<file path="src/rtl/req_arb4_ctrl.sv">
// req_arb4_ctrl: four-requester arbiter that shares one W-bit output path.
// Latency: a request is granted one cycle after it is sampled; dout is combinational from the grant registers.
// Backpressure: none. A requester holds req[i] high until it owns the path; contention is bounded by MAX_HOLD.
//
// Ports:
//   clk, rst          single rising-edge clock; synchronous active-high reset
//   req[3:0]          per-source request, held high while source i wants the path
//   mode              0 = fixed priority (index 0 highest), 1 = round-robin
//   din0..din3        source data, W bits each
//   dflt              value driven on dout while nobody owns the path
//   gnt[3:0]          registered one-hot grant (or zero)
//   gnt_id[1:0]       registered owner index, 0 when idle
//   gnt_valid         registered, equals |gnt
//   dout[W-1:0]       din[gnt_id] when gnt_valid, otherwise dflt
module req_arb4_ctrl #(
  parameter int W        = 8,
  parameter int MAX_HOLD = 4
) (
  input  logic         clk,
  input  logic         rst,
  input  logic [3:0]   req,
  input  logic         mode,
  input  logic [W-1:0] din0,
  input  logic [W-1:0] din1,
  input  logic [W-1:0] din2,
  input  logic [W-1:0] din3,
  input  logic [W-1:0] dflt,
  output logic [3:0]   gnt,
  output logic [1:0]   gnt_id,
  output logic         gnt_valid,
  output logic [W-1:0] dout
);

  typedef enum logic {
    IDLE = 1'b0,
    OWN  = 1'b1
  } state_t;

  // Last hold count an owner may reach before it is forced to yield.
  localparam logic [3:0] HOLD_LAST = 4'(MAX_HOLD - 1);

  state_t     state_q,     state_d;
  logic [3:0] gnt_q,       gnt_d;
  logic [1:0] gnt_id_q,    gnt_id_d;
  logic       gnt_valid_q, gnt_valid_d;
  logic [3:0] hold_q,      hold_d;
  logic [1:0] ptr_q,       ptr_d;

  logic [3:0] others;
  logic       own_req;
  logic [2:0] pick_res;
  logic       pick_found;
  logic [1:0] pick_idx;

  // Arbitration: returns {found, index}. Candidates in excl_mask are skipped.
  // Fixed priority scans 0..3; round-robin scans ptr+1, ptr+2, ... so the
  // most recent owner is considered last.
  function automatic logic [2:0] pick(
    input logic [3:0] r,
    input logic [3:0] excl_mask,
    input logic       rr,
    input logic [1:0] ptr
  );
    logic [3:0] cand;
    logic       found;
    logic [1:0] idx;
    logic [1:0] c;
    cand  = r & ~excl_mask;
    found = 1'b0;
    idx   = 2'd0;
    for (int o = 0; o < 4; o++) begin
      c = rr ? (ptr + 2'(o + 1)) : 2'(o);
      if (!found && cand[c]) begin
        found = 1'b1;
        idx   = c;
      end
    end
    return {found, idx};
  endfunction

  // The current owner is always excluded from the pick. In IDLE gnt_q is
  // zero, so the same evaluation serves both the idle grant and hand-overs.
  assign others     = req & ~gnt_q;
  assign own_req    = |(req & gnt_q);
  assign pick_res   = pick(req, gnt_q, mode, ptr_q);
  assign pick_found = pick_res[2];
  assign pick_idx   = pick_res[1:0];

  always_comb begin
    state_d     = state_q;
    gnt_d       = gnt_q;
    gnt_id_d    = gnt_id_q;
    gnt_valid_d = gnt_valid_q;
    hold_d      = hold_q;
    ptr_d       = ptr_q;

    unique case (state_q)
      IDLE: begin
        if (pick_found) begin
          state_d     = OWN;
          gnt_d       = 4'b0001 << pick_idx;
          gnt_id_d    = pick_idx;
          gnt_valid_d = 1'b1;
          hold_d      = 4'd0;
          ptr_d       = pick_idx;
        end
      end

      OWN: begin
        if (!own_req) begin
          // Release: hand over directly when someone else waits, so there
          // is no idle bubble between owners.
          if (pick_found) begin
            gnt_d       = 4'b0001 << pick_idx;
            gnt_id_d    = pick_idx;
            gnt_valid_d = 1'b1;
            hold_d      = 4'd0;
            ptr_d       = pick_idx;
          end else begin
            state_d     = IDLE;
            gnt_d       = 4'b0000;
            gnt_id_d    = 2'd0;
            gnt_valid_d = 1'b0;
            hold_d      = 4'd0;
          end
        end else if (|others) begin
          // Contended: the owner keeps the path for at most MAX_HOLD cycles.
          if (hold_q >= HOLD_LAST) begin
            gnt_d       = 4'b0001 << pick_idx;
            gnt_id_d    = pick_idx;
            gnt_valid_d = 1'b1;
            hold_d      = 4'd0;
            ptr_d       = pick_idx;
          end else begin
            hold_d = 4'(hold_q + 4'd1);
          end
        end else begin
          // Uncontested owner never times out.
          hold_d = 4'd0;
        end
      end

      default: begin
        state_d     = IDLE;
        gnt_d       = 4'b0000;
        gnt_id_d    = 2'd0;
        gnt_valid_d = 1'b0;
        hold_d      = 4'd0;
      end
    endcase
  end

  always_ff @(posedge clk) begin
    if (rst) begin
      state_q     <= IDLE;
      gnt_q       <= 4'b0000;
      gnt_id_q    <= 2'd0;
      gnt_valid_q <= 1'b0;
      hold_q      <= 4'd0;
      // Pointer at 3 makes index 0 the first round-robin candidate.
      ptr_q       <= 2'd3;
    end else begin
      state_q     <= state_d;
      gnt_q       <= gnt_d;
      gnt_id_q    <= gnt_id_d;
      gnt_valid_q <= gnt_valid_d;
      hold_q      <= hold_d;
      ptr_q       <= ptr_d;
    end
  end

  assign gnt       = gnt_q;
  assign gnt_id    = gnt_id_q;
  assign gnt_valid = gnt_valid_q;

  always_comb begin
    dout = dflt;
    if (gnt_valid_q) begin
      unique case (gnt_id_q)
        2'd0:    dout = din0;
        2'd1:    dout = din1;
        2'd2:    dout = din2;
        default: dout = din3;
      endcase
    end
  end

  a_gnt_onehot0: assert property (@(posedge clk) disable iff (rst) $onehot0(gnt_q));
  a_gnt_valid:   assert property (@(posedge clk) disable iff (rst) gnt_valid_q == (|gnt_q));
  a_gnt_id:      assert property (@(posedge clk) disable iff (rst) gnt_valid_q |-> gnt_q[gnt_id_q]);
  a_gnt_id_idle: assert property (@(posedge clk) disable iff (rst) !gnt_valid_q |-> (gnt_id_q == 2'd0));
  a_hold_bound:  assert property (@(posedge clk) disable iff (rst) hold_q <= HOLD_LAST);

endmodule

</file>
<file path="config.mk">
export PLATFORM = asap7
export DESIGN_NAME = req_arb4_ctrl
export DESIGN_NICKNAME = d
export VERILOG_FILES = /design/src/rtl/req_arb4_ctrl.sv
export SDC_FILE = /design/constraint.sdc
export NUM_CORES = 1
export LEC_CHECK = 0
export BUFFER_PORTS_ARGS = -buffer_cell BUFx2_ASAP7_75t_R
export CAP_MARGIN = 15
export CELL_PAD_IN_SITES_DETAIL_PLACEMENT = 1
export CELL_PAD_IN_SITES_GLOBAL_PLACEMENT = 1
export CORE_ASPECT_RATIO = 0.7
export CORE_MARGIN = 1
export CORE_UTILIZATION = 32
export CORNER = WC
export DETAILED_ROUTE_END_ITERATION = 12
export PLACE_DENSITY_LB_ADDON = 0.1
export REMOVE_ABC_BUFFERS = 1
export SYNTH_ARGS = -nofsm -noshare
export SYNTH_HDL_FRONTEND = slang
export SYNTH_SLANG_ARGS = --single-unit
</file>
<file path="constraint.sdc">
# times in ps, capacitances in fF
create_clock -name clk -period 430 [get_ports clk]
set_clock_uncertainty 20 [all_clocks]
set_input_delay 64.5 -clock clk [delete_from_list [all_inputs] [get_ports clk]]
set_output_delay 64.5 -clock clk [all_outputs]
set_load 2 [all_outputs]
</file>
==> impl_summary.md, run 1 <==
Outcome
The run finished, with violations left. The final reports fail on negative setup slack.

Timing
The share of the cycle needed by the critical path after routing is 112%. The final-layout setup total negative slack is -717 ps. Setup repair after global routing could not meet its margin everywhere. The slew at the pin closest to its max-slew limit is about 180 ps. The maximum clock frequency is slightly above 2 GHz. The final count of negative-setup-slack endpoints is 19. The number of hold-slack violations in the final timing report is 0. In the post-route analysis, the smallest setup slack over all paths is -52.3 ps.

The worst relative slew slack is between 40% and 50%. The total count of max-transition violations in the final report is 0. The shortest clock period the worst path allows after layout is 482 ps. Hold is met by slightly above 9 ps.

Placement
At the end of routability-driven placement, the weighted congestion stood at roughly 0.53. Summing all placed instances gives a cell area of 26.2 sq um. During placement, the flow inserted port buffers numbering 61. The HPWL after detailed placement is about 480 um.

OpenSTA, run right after detailed placement, puts the worst setup slack at -55.6 ps.

Global routing
The pin count of the biggest net entering global routing is 14. The via count of the first global-routing pass is between 1500 and 2000. The remaining global-route overflow is 0. The first global-routing pass estimated ~870 um of wire. In this run the most used layer during global routing was M2. In the global route stage, M2 resource usage came out at 16.1%. Global routing consumed, over all layers together, roughly 7.5% of the routing resources.

Global routing consumed, on the M3 layer, between 10% and 20% of the routing resources. For this run, global-route usage on M4 was measured as under 10%.

Clocking
The clock passes through at most 2 buffers. The number of buffers inserted during clock tree synthesis is 3. The depth of the CTS H-tree is 1. The clock sink count is 12. CTS placed an instance of BUFx2_ASAP7_75t_R at the clock tree root. The post-CTS clock slew at the launch and capture registers of the worst setup and hold paths is 39 ps. TritonCTS built the clock tree.

The cts-stage hold buffer count is 0. The source-to-sink clock delay at the later pin of the worst-skew pair is 62 ps.

Detailed routing
Dividing the detail-routed via count by the number of cells gives just over 6. Before antenna repair, the detailed router went through 3 iterations. The number of violations reported at the end of detailed-routing iteration 0 is 15. The remaining number of nets flagged by the antenna check after routing is 0. Across all layers, the routed design uses around 1900 vias.

In the routed design, unresolved DRC markers number 0. After detailed routing, the average wire length per cell comes to around 1.8 um. For this block, the routed nets add up to 540 um of wire.

Job
The reported max-cap violation count is 0.

Setup path
The flop-to-flop setup slack is -52 ps. The endpoint kind of the worst setup timing path is a flop. The critical path ends at gnt[1].

The critical path is of the reg -> reg type. The data arrival time at the worst-slack endpoint is about 510 ps. Counting buffers and inverters, the worst setup path is 8 cells deep.

Of all nets on the critical path, the largest fanout is 5. The highest-delay cell along the critical path is DFFHQNx1_ASAP7_75t_R. Counting cells, the worst reg-to-reg path comes to 8.

Together, buffers and inverters on the worst path number 1. The maximum cell stage delay along the critical path is 108 ps. At the worst endpoint, the required time is approximately 460 ps. The launch point of the worst reg-to-reg path is ptr_q[0].

The critical path goes through BUFx3 -> XOR2x2 -> AO221x1 -> OAI21x1 -> OA211x2 -> AO31x2 -> OR3x1 -> AOI21x1. The start point of the critical path is ptr_q[0]. The critical path startpoint category is a flop. The endpoint identified for the worst register-to-register timing path is gnt[1]. Grouping stages by cell kind, the critical path spends the most delay in compound AO/OA/AOI/OAI gates.

Layout
The number of nets in the layout is 310. The filler cells instantiated in the layout total 432. The area of all placed cells without fillers is 27.1 sq um.

Relative to the synthesized area, the layout overhead comes to 51.5%. The most common library cell in the layout ignoring fill and taps is BUFx2_ASAP7_75t_R. In the layout the commonest cells are BUFx2_ASAP7_75t_R, INVx1_ASAP7_75t_R, AND2x2_ASAP7_75t_R. The number of diodes is 0. Cells with a size suffix above 1 make up between 50% and 60% of the layout.

Logic synthesis
The cell area after synthesis is ~18 sq um. The per-instance average area after synthesis is 0.111 sq um. The proportion of netlist area held by the largest area contributor is between 10% and 20%. Of all cell types, the one taking the most synthesized area is DFFHQNx1_ASAP7_75t_R. The yosys synthesis warning count is 1. The count of mapped cells out of synthesis is 162. For this run, the leading register cell type out of synthesis is DFFHQNx1_ASAP7_75t_R.

The sequential-to-total area share from yosys stat is slightly below 20%. The async set-reset flop share out of synthesis is 0%. Counting distinct cell types in the post-synthesis netlist gives 30.

By area the synthesized netlist is led by DFFHQNx1_ASAP7_75t_R, AND2x2_ASAP7_75t_R, AOI21x1_ASAP7_75t_R, NOR2x1_ASAP7_75t_R, AO21x1_ASAP7_75t_R. After synthesis the netlist holds a flip-flop and latch count of 12.

Floorplan
The top-level port count is 62. The initialized floorplan defines 22 standard-cell rows. For this configuration, the core starts out at a cell density of approximately a third.

The vertical die dimension is between 8 and 9 um. The floorplan step defined a die boundary enclosing roughly 90 sq um. The floorplan step set the die width to 10.9 um. The core region is ~53 sq um.

Power
The power density over the cells is about 11000 nW/um^2. IR analysis of the VDD net gives a maximum drop of about 0.0036 V. In this run the static leakage power is around 330 nW.

Hold path
The worst hold-check path type is in -> reg.
Yosys cell counts (2+ instances only):
| cell type | number |
|---|---|
| OR3x1_ASAP7_75t_R | 5 |
| OR2x2_ASAP7_75t_R | 2 |
| AOI211x1_ASAP7_75t_R | 2 |
| OAI21x1_ASAP7_75t_R | 3 |
| NAND2x1_ASAP7_75t_R | 6 |
| AO22x1_ASAP7_75t_R | 2 |
| BUFx6f_ASAP7_75t_R | 2 |
| AOI21x1_ASAP7_75t_R | 13 |
| AO21x1_ASAP7_75t_R | 15 |
| OA21x2_ASAP7_75t_R | 7 |
| BUFx2_ASAP7_75t_R | 6 |
| AO222x2_ASAP7_75t_R | 3 |
| AND2x2_ASAP7_75t_R | 20 |
| OA222x2_ASAP7_75t_R | 5 |
| DFFHQNx1_ASAP7_75t_R | 12 |
| INVx1_ASAP7_75t_R | 22 |
| OR4x1_ASAP7_75t_R | 2 |
| AO32x1_ASAP7_75t_R | 3 |
| AND3x1_ASAP7_75t_R | 2 |
| NOR2x1_ASAP7_75t_R | 17 |
| AND4x1_ASAP7_75t_R | 4 |
per-stage QoR:
stage	util, %	total power, mW	std cells
finish	51.3	0.305	306
global route	51.3	0.318	306
CTS	51.3	0.307	306
detailed placement	49.6	0.278	298
global placement	49.6	0.274	298
floorplan	-	0.202	154
worst min-delay path by stage:
| stage | depth (start not counted) | slack (ps) | startpoint | endpoint |
|---|---|---|---|---|
| final | 2 | 9 | rst | state_q |
| after global routing | 2 | 11 | rst | gnt[1] |
| after CTS | 2 | 11 | rst | state_q |
| after detailed placement | 2 | 84 | rst | state_q |
| after global placement | 2 | 84 | rst | state_q |
| after floorplan | 1 | 36 | rst | gnt[1] |
power by group:
| part | internal, mW | switching [mW] |
|---|---|---|
| Combinational | 0.126 | 0.105 |
| Sequential | 0.0443 | 0.0117 |
| Clock | 0.00886 | 0.00942 |
| Total | 0.179 | 0.126 |
layer usage:
layer	wire, um	vias to the layer above
M7	0	-
M6	0	0
M5	37	0
M4	43	44
M3	239	97
M2	219	968
M1	-	773
sequential cells by signal, indices dropped and copies added (netlist names):
register	count
hold_q	2
state_q	1
gnt	4
gnt_id	2
gnt_valid	1
ptr_q	2
cell type report:
cell class              instances  area, sq um  share of cell area (%)
inverters                      22        0.962                    3.54
repair buffers                104         8.22                    30.3
well taps                      44         1.28                    4.73
multi-input cells             120         12.8                    47.3
clock buffers                   4        0.335                    1.24
flip-flops and latches         12         3.51                    12.9
logic make-up after synthesis:
| family | synth area share (%) |
|---|---|
| AO/OA/AOI/OAI | 39.1 |
| AND/OR/NAND/NOR | 31.1 |
| XOR/XNOR | 0.895 |
| flip-flops | 19.5 |
| buffers and inverters | 9.44 |
timing repair:
item	in CTS	in global routing
endpoints found under the setup margin	19	19
pin swaps	11	4
setup buffers	4	0
resized for setup	13	1
endpoints found under the hold margin	0	0
(Power assumes the default switching activity.)
==> run 2: changes to the inputs <==
--- a/config.mk
+++ b/config.mk
@@ -14,6 +14,7 @@
 export CORE_UTILIZATION = 32
 export CORNER = WC
 export DETAILED_ROUTE_END_ITERATION = 12
+export GPL_TIMING_DRIVEN = 0
 export PLACE_DENSITY_LB_ADDON = 0.1
 export REMOVE_ABC_BUFFERS = 1
 export SYNTH_ARGS = -nofsm -noshare
==> impl_summary.md, run 2 (synthesized netlist as in run 1, its figures left out) <==
Layout
In the layout the commonest cells are BUFx2_ASAP7_75t_R, INVx1_ASAP7_75t_R, NOR2x1_ASAP7_75t_R. The proportion of layout cells with a drive suffix above 1 is 58.3% (-1.7 points). The combined area of the multi-input logic cells came to 13.3 sq um (+4.0%). The area of all placed cells without fillers is 26.3 sq um (-3.3%). The number of flip-flops in the largest register was 4 (unchanged). The fill cell instance count of the final layout is 411 (-4.9%). The storage element area is 3.54 sq um (+0.83%).

The most common library cell in the layout ignoring fill and taps is BUFx2_ASAP7_75t_R. The number of nets in the layout is 290 (-6.5%). From synthesis to final layout, the design area changed by 46.5%. The non-filler instance count after layout came to 286 (-6.5%).

The number of diodes is 0 (unchanged).

Power
The combinational fraction of design power is 72.9% (-2.8 points). The clock share of power came to 6.2% (+0.2 points). The switching share of total power is 41.8% (+0.41 points). The net switching power of the design is 125 uW (-1.2%). The maximum VDD drop was 0.00396 V (+10%). The total power after layout is 299 uW (-2.2%). The static leakage came to 320 nW (-3.6%). The power density over the cells was 11400 nW/um^2 (+1.2%). The internal power summed over all cells is 174 uW (-2.8%).

The fraction of power consumed by sequential logic came to 21.0% (+2.7 points).

Global routing
The pin count of the biggest net entering global routing is 16 (+2). The overall routing resource usage came to 7.03% (-0.49 points). The via count of the first global-routing pass is 1831 (-8.2%). The remaining global-route overflow is 0 (unchanged). The first-pass GRT wire length was 815 um (-6.5%).

Detailed routing
The remaining number of nets flagged by the antenna check after routing is 0 (unchanged). The total length of routed M3 wires is 225 um (-5.9%). The number of iterations in the first detailed-routing pass is 4 (+1). The post-detailed-route DRC marker count came to 0 (unchanged).

The ratio of routed vias to standard cells is 6.20 (+0.85%). The M4 wirelength from detailed routing is 32 um (-26%). The number of violations reported at the end of detailed-routing iteration 0 is 50 (+35). The overall via count from detail_route is 1774 (-5.7%). The total length of routed wires is 515 um (-4.6%). The M2 routed wirelength after detailed routing came to 218 um (-0.46%). The final routed wire length divided by cell count came to 1.80 um (+2.0%).

Hold path
The worst hold path stage count was 2 (unchanged). The min-delay analysis places its worst path in the category in -> reg.

Setup path
The largest driver fanout on the critical path is 5 (unchanged). The cell depth of the worst flop-to-flop path is 8 (unchanged). The required time of the critical path is 457 ps (about the same). The data arrival time at the worst-slack endpoint is 521 ps (+13 ps). The worst setup path is launched from a flop. The endpoint kind of the worst setup timing path is a flop. The kind of critical path is reg -> reg.

Clocking
The clock sink count was 12 (unchanged). The tree is rooted in a BUFx2_ASAP7_75t_R. The post-CTS clock slew at the launch and capture registers of the worst setup and hold paths is 40 ps (about the same). The number of buffers on the longest clock path is 2 (unchanged). The cts-stage hold buffer count is 0 (unchanged). The number of buffers inserted during clock tree synthesis is 3 (unchanged).

The depth of the CTS H-tree is 1 (unchanged). The source-to-sink clock delay at the later pin of the worst-skew pair is 64 ps (about the same). TritonCTS built the clock tree.

Timing
The final-layout setup total negative slack is -934 ps (-218 ps). The share of the cycle needed by the critical path after routing came to 115% (+2.7 points). The shortest clock period the worst path allows after layout is 494 ps (+11.7 ps). The final count of negative-setup-slack endpoints is 19 (unchanged). The number of hold-slack violations in the final timing report is 0 (unchanged). The worst relative slew slack was 39.4% (-5.6 points). Setup repair after global routing could not meet its margin everywhere. The total count of max-transition violations in the final report was 0 (unchanged). The final worst-path setup slack is -64.0 ps (-11.7 ps). The slew at the pin closest to its max-slew limit is 194 ps (+17.8 ps). The maximum clock frequency is 2.02 GHz (-2.4%).

Placement
The instance area after placement came to 22.9 sq um (-13%). The number of cells in the design after placement is 259 (-13%). The worst slack at placement is -152 ps (-96.2 ps). The count of input and output buffers is 61 (unchanged).

The final weighted congestion in routability-driven placement came to 0.525 (-1.8%). The HPWL after detailed placement was 405 um (-15%).

Floorplan
The core outline area was 52.9 sq um (unchanged). The top-level port count is 62 (unchanged). The die area is 90.4 sq um (unchanged).

The vertical die dimension was 8.26 um (unchanged). The effective utilization at floorplan is 33.9% (unchanged). The die width is 10.9 um (unchanged).

The number of rows created at floorplan was 22 (unchanged).

Outcome
The checks that failed: negative setup slack. The flow ran to the end, but the final reports show violations.

Job
The reported max-cap violation count is 0 (unchanged).
==> run 2: changes by cell type in the layout (fill, tap and decap cells not counted), sizes merged <==
cell,previous run,this run
BUF,108,88
==> run 2: cell type report <==
class	instances	share of cell area [%]
multi-input combinational	120	50.8
timing repair buffer	84	25.8
sequential	12	13.5
tap	44	4.89
inverter	22	3.72
clock buffer	4	1.28
==> run 2: critical path, stage by stage (launching register included) <==
cell and delay [ps]:
DFFHQNx2_ASAP7_75t_R 123, BUFx6f_ASAP7_75t_R 42, XOR2x2_ASAP7_75t_R 55, AO221x1_ASAP7_75t_R 44
OAI21x1_ASAP7_75t_R 22, OA211x2_ASAP7_75t_R 57, AO31x2_ASAP7_75t_R 42, OR3x1_ASAP7_75t_R 50
AOI21x1_ASAP7_75t_R 19
==> run 2: stage by stage <==
step                utilization, %  hold slack (ps)
floorplan                        -             35.8
global placement              43.3             83.2
detailed placement            43.3             85.1
CTS                           48.6             9.48
global route                  49.6             8.68
finish                        49.6             8.41
==> run 2: worst paths after layout <==
check	startpoint	end	slack, ps
setup / recovery	ptr_q[0]	gnt[1]	-64
hold / removal	rst	state_q	8
setup reg to reg	ptr_q[0]	gnt[1]	-64
hold reg to reg	state_q	state_q	90
==> run 2: layer usage <==
metal | track usage, % | share of wire [%] | up-vias
M2 | 15.3 | 42 | 911
M3 | 12.9 | 44 | 88
M7 | 0 | 0 | -
M5 | 3.29 | 7.4 | 0
M1 | - | - | 733
M4 | 3.00 | 6.2 | 42
M6 | 0 | 0 | 0
==> run 2: repair_timing <==
item	CTS	global route
endpoints found under the setup margin	20	20
setup buffers	18	5
pin swaps	17	9
resized for setup	30	3
==> run 2: power by group through the flow <==
stage	logic [mW]	registers (mW)	clock network, mW
2_1_floorplan	0.139	0.0629	0
3_3_place_gp	0.171	0.0669	0
3_5_place_dp	0.173	0.0673	0
4_1_cts	0.212	0.0619	0.0184
5_1_grt	0.228	0.0639	0.0197
6_report	0.218	0.0626	0.0185
==> run 3: changes to the inputs <==
--- a/config.mk
+++ b/config.mk
@@ -5,18 +5,18 @@
 export SDC_FILE = /design/constraint.sdc
 export NUM_CORES = 1
 export LEC_CHECK = 0
+export ABC_AREA = 1
 export BUFFER_PORTS_ARGS = -buffer_cell BUFx2_ASAP7_75t_R
 export CAP_MARGIN = 15
 export CELL_PAD_IN_SITES_DETAIL_PLACEMENT = 1
 export CELL_PAD_IN_SITES_GLOBAL_PLACEMENT = 1
 export CORE_ASPECT_RATIO = 0.7
 export CORE_MARGIN = 1
-export CORE_UTILIZATION = 32
+export CORE_UTILIZATION = 34
 export CORNER = WC
 export DETAILED_ROUTE_END_ITERATION = 12
 export GPL_TIMING_DRIVEN = 0
 export PLACE_DENSITY_LB_ADDON = 0.1
-export REMOVE_ABC_BUFFERS = 1
 export SYNTH_ARGS = -nofsm -noshare
 export SYNTH_HDL_FRONTEND = slang
 export SYNTH_SLANG_ARGS = --single-unit
==> impl_summary.md, run 3 <==
Logic synthesis
The largest total area in the synthesized netlist belongs to DFFHQNx1_ASAP7_75t_R. The proportion of netlist area held by the largest area contributor came to 16.7% (-2.9 points). The count of mapped cells out of synthesis was 180 (+11%). The primary flip-flop cell chosen by synthesis mapping is DFFHQNx1_ASAP7_75t_R. The per-instance average area after synthesis was 0.117 sq um (+5.5%). The number of storage elements in the synthesis netlist is 12 (unchanged).

Yosys instantiated no cell more often than NAND2x1_ASAP7_75t_R. By count the netlist is led by NAND2x1_ASAP7_75t_R, INVx1_ASAP7_75t_R, AO22x1_ASAP7_75t_R, NOR2x1_ASAP7_75t_R, AO21x1_ASAP7_75t_R. The yosys synthesis warning count is 1 (unchanged). The cell area after synthesis came to 21.0 sq um (+17%). Ranked by total cell area, the synthesized netlist is headed by DFFHQNx1_ASAP7_75t_R, NAND2x1_ASAP7_75t_R, AO22x1_ASAP7_75t_R, AOI21x1_ASAP7_75t_R, NAND2x2_ASAP7_75t_R. The sequential-to-total area share from yosys stat is 16.7% (-2.9 points). The number of distinct library cell variants in the gate-level netlist after synthesis came to 23 (-23%).

Counting every net in the synthesized netlist gives approximately 230. The async set-reset flop share out of synthesis is 0% (unchanged).

Setup path
The data arrival time at the worst-slack endpoint was 496 ps (-25 ps). The flop-to-flop setup slack is -45 ps (+19 ps). The critical path startpoint category is a flop. The required time of the critical path is 451 ps (-6 ps). The kind of cell with the highest combined delay along the critical path is simple AND/OR/NAND/NOR gates.

The largest driver fanout on the critical path is 6 (+1). The maximum cell stage delay along the critical path is 85 ps (-38 ps). The highest-delay cell along the critical path is DFFHQNx1_ASAP7_75t_R.

The signal on the critical path passes through BUFx6f -> NAND2x2 -> BUFx6f -> NAND2x2 -> NAND2x2 -> NOR2x1 -> NOR2x2 -> AOI21x1 -> NAND2x2 -> BUFx2 -> NAND3x1 -> AOI21x1. The sum of buffers and inverters on the critical path is 3 (+2). The worst setup path is captured at a flop. By startpoint and endpoint, the worst setup path is classified as reg -> reg. The most used cell along the critical path is NAND2x2_ASAP7_75t_R.

Timing
The maximum clock frequency is 2.10 GHz (+3.9%). Setup repair after global routing could not meet its margin everywhere. The final count of negative-setup-slack endpoints was 18 (-1). The number of hold-slack violations in the final timing report came to 0 (unchanged). The final worst-path setup slack is -45.3 ps (+18.7 ps). The shortest clock period the worst path allows after layout is 475 ps (-18.7 ps). The slew at the pin closest to its max-slew limit is 96.7 ps (-97.3 ps). The share of the cycle needed by the critical path after routing is 111% (-4.3 points).

The hold slack is 16.1 ps (+7.74 ps). The total count of max-transition violations in the final report came to 0 (unchanged). The worst relative slew slack was 69.8% (+30 points).

Clocking
The post-CTS clock slew at the launch and capture registers of the worst setup and hold paths is 38 ps (-2 ps). The clock tree root driver cell is BUFx2_ASAP7_75t_R. The depth of the CTS H-tree is 1 (unchanged).

The source-to-sink clock delay at the later pin of the worst-skew pair is 62 ps (about the same). The clock sink count came to 12 (unchanged). The number of buffers inserted during clock tree synthesis is 3 (unchanged). The number of buffers on the longest clock path came to 2 (unchanged). The cts-stage hold buffer count is 0 (unchanged). TritonCTS built the clock tree.

Floorplan
The core outline area is 60.5 sq um (+14%). The die area came to 97.7 sq um (+8.1%). The effective utilization at floorplan is 34.7% (+0.85 points). The vertical die dimension is 8.58 um (+3.8%). The die width is 11.4 um (+4.1%). The top-level port count is 62 (unchanged). The number of rows created at floorplan is 24 (+9.1%).

Detailed routing
The post-detailed-route DRC marker count is 0 (unchanged). The total length of routed wires is 583 um (+13%). The overall via count from detail_route was 1966 (+11%). The ratio of routed vias to standard cells is 6.12 (-1.3%).

The final routed wire length divided by cell count is 1.82 um (+0.86%). The remaining number of nets flagged by the antenna check after routing is 0 (unchanged). The number of iterations in the first detailed-routing pass is 2 (-2). The number of violations reported at the end of detailed-routing iteration 0 is 12 (-76%).

Global routing
The pin count of the biggest net entering global routing is 11 (-5). The remaining global-route overflow is 0 (unchanged). The via count of the first global-routing pass is 1912 (+4.4%). The first-pass GRT wire length was 904 um (+11%). The overall routing resource usage is 7.23% (+0.20 points).

Layout
The most common library cell in the layout ignoring fill and taps is BUFx2_ASAP7_75t_R. The number of nets in the layout is 321 (+11%). The post-layout utilization of the core is 51.3% (+1.7 points). The fill cell instance count of the final layout was 472 (+15%). The combined area of the multi-input logic cells is 17.2 sq um (+29%). The storage element area was 3.50 sq um (-1.2%). From synthesis to final layout, the design area changed by 48.0%.

The top cell types in the final layout, fill and taps aside, are BUFx2_ASAP7_75t_R, NAND2x2_ASAP7_75t_R, NAND2x1_ASAP7_75t_R. The number of flip-flops in the largest register is 4 (unchanged). The proportion of layout cells with a drive suffix above 1 is 58.2% (about the same). The number of diodes is 0 (unchanged).

Power
The static leakage was 363 nW (+13%). The maximum VDD drop came to 0.00254 V (-36%). The power density over the cells is 11500 nW/um^2 (+0.64%).

Placement
The count of input and output buffers is 59 (-3.3%). The HPWL after detailed placement is 458 um (+13%). The final weighted congestion in routability-driven placement is 0.559 (+6.5%).

Job
The reported max-cap violation count was 0 (unchanged).

Outcome
The checks that failed: negative setup slack. The run finished, with violations left.

Hold path
The tightest min-delay check is of the in -> reg type.
-- run 3: report_power, final --
| group | total [mW] | internal (mW) | leakage, nW | switching (mW) |
|---|---|---|---|---|
| Combinational | 0.286 | 0.136 | 324 | 0.149 |
| Clock | 0.0179 | 0.00886 | 4.71 | 0.00906 |
| Sequential | 0.0524 | 0.0434 | 34.2 | 0.00896 |
| Total | 0.356 | 0.189 | 363 | 0.167 |
-- run 3: worst paths after layout --
check | start | cells after the start | endpoint
worst max-delay path | ptr_q[0] | 12 | gnt[2]
worst min-delay path | rst | 2 | gnt[0]
worst max register to register | ptr_q[0] | 12 | gnt[2]
worst min register to register | hold_q[1] | 1 | hold_q[1]
-- run 3: cell families after synthesis --
| logic type | share of synthesized area [%] |
|---|---|
| flip-flops | 16.7 |
| AND/OR/NAND/NOR | 38.9 |
| buffers and inverters | 6.59 |
| AO/OA/AOI/OAI | 37.9 |
-- run 3: through the flow --
| step | area (sq um) | power [mW] | setup WS (ps) | instances | setup TNS [ps] |
|---|---|---|---|---|---|
| finish | 31.1 | 0.356 | -45.3 | 321 | -658 |
| global route | 31.1 | 0.371 | -63.7 | 321 | -967 |
| CTS | 29.1 | 0.325 | -53.7 | 308 | -712 |
| detailed placement | 26.8 | 0.278 | -83.7 | 287 | -578 |
| global placement | 26.8 | 0.278 | -79.4 | 287 | -546 |
| floorplan | 21.1 | 0.237 | -48.8 | 180 | -257 |
-- run 3: routing by layer --
metal | global-route usage, % | vias to the layer above | wire length [um]
M1 | - | 804 | -
M5 | 1.95 | 0 | 32
M3 | 12.3 | 91 | 242
M6 | 0 | 0 | 0
M4 | 3.14 | 45 | 50
M7 | 0 | - | 0
M2 | 18.0 | 1026 | 257
-- run 3: timing repair --
item,4_1_cts,5_1_grt
pin swaps,22,19
gates resized for setup,14,22
setup endpoints to repair,18,19
setup buffers,17,13
-- run 3: final cells by class --
cell class,instances,share of cell area (%)
plain buffers,5,1.88
clock buffers,4,1.08
inverters,18,2.67
multi-input cells,145,55.4
flip-flops and latches,12,11.3
well taps,48,4.50
repair buffers,89,23.2
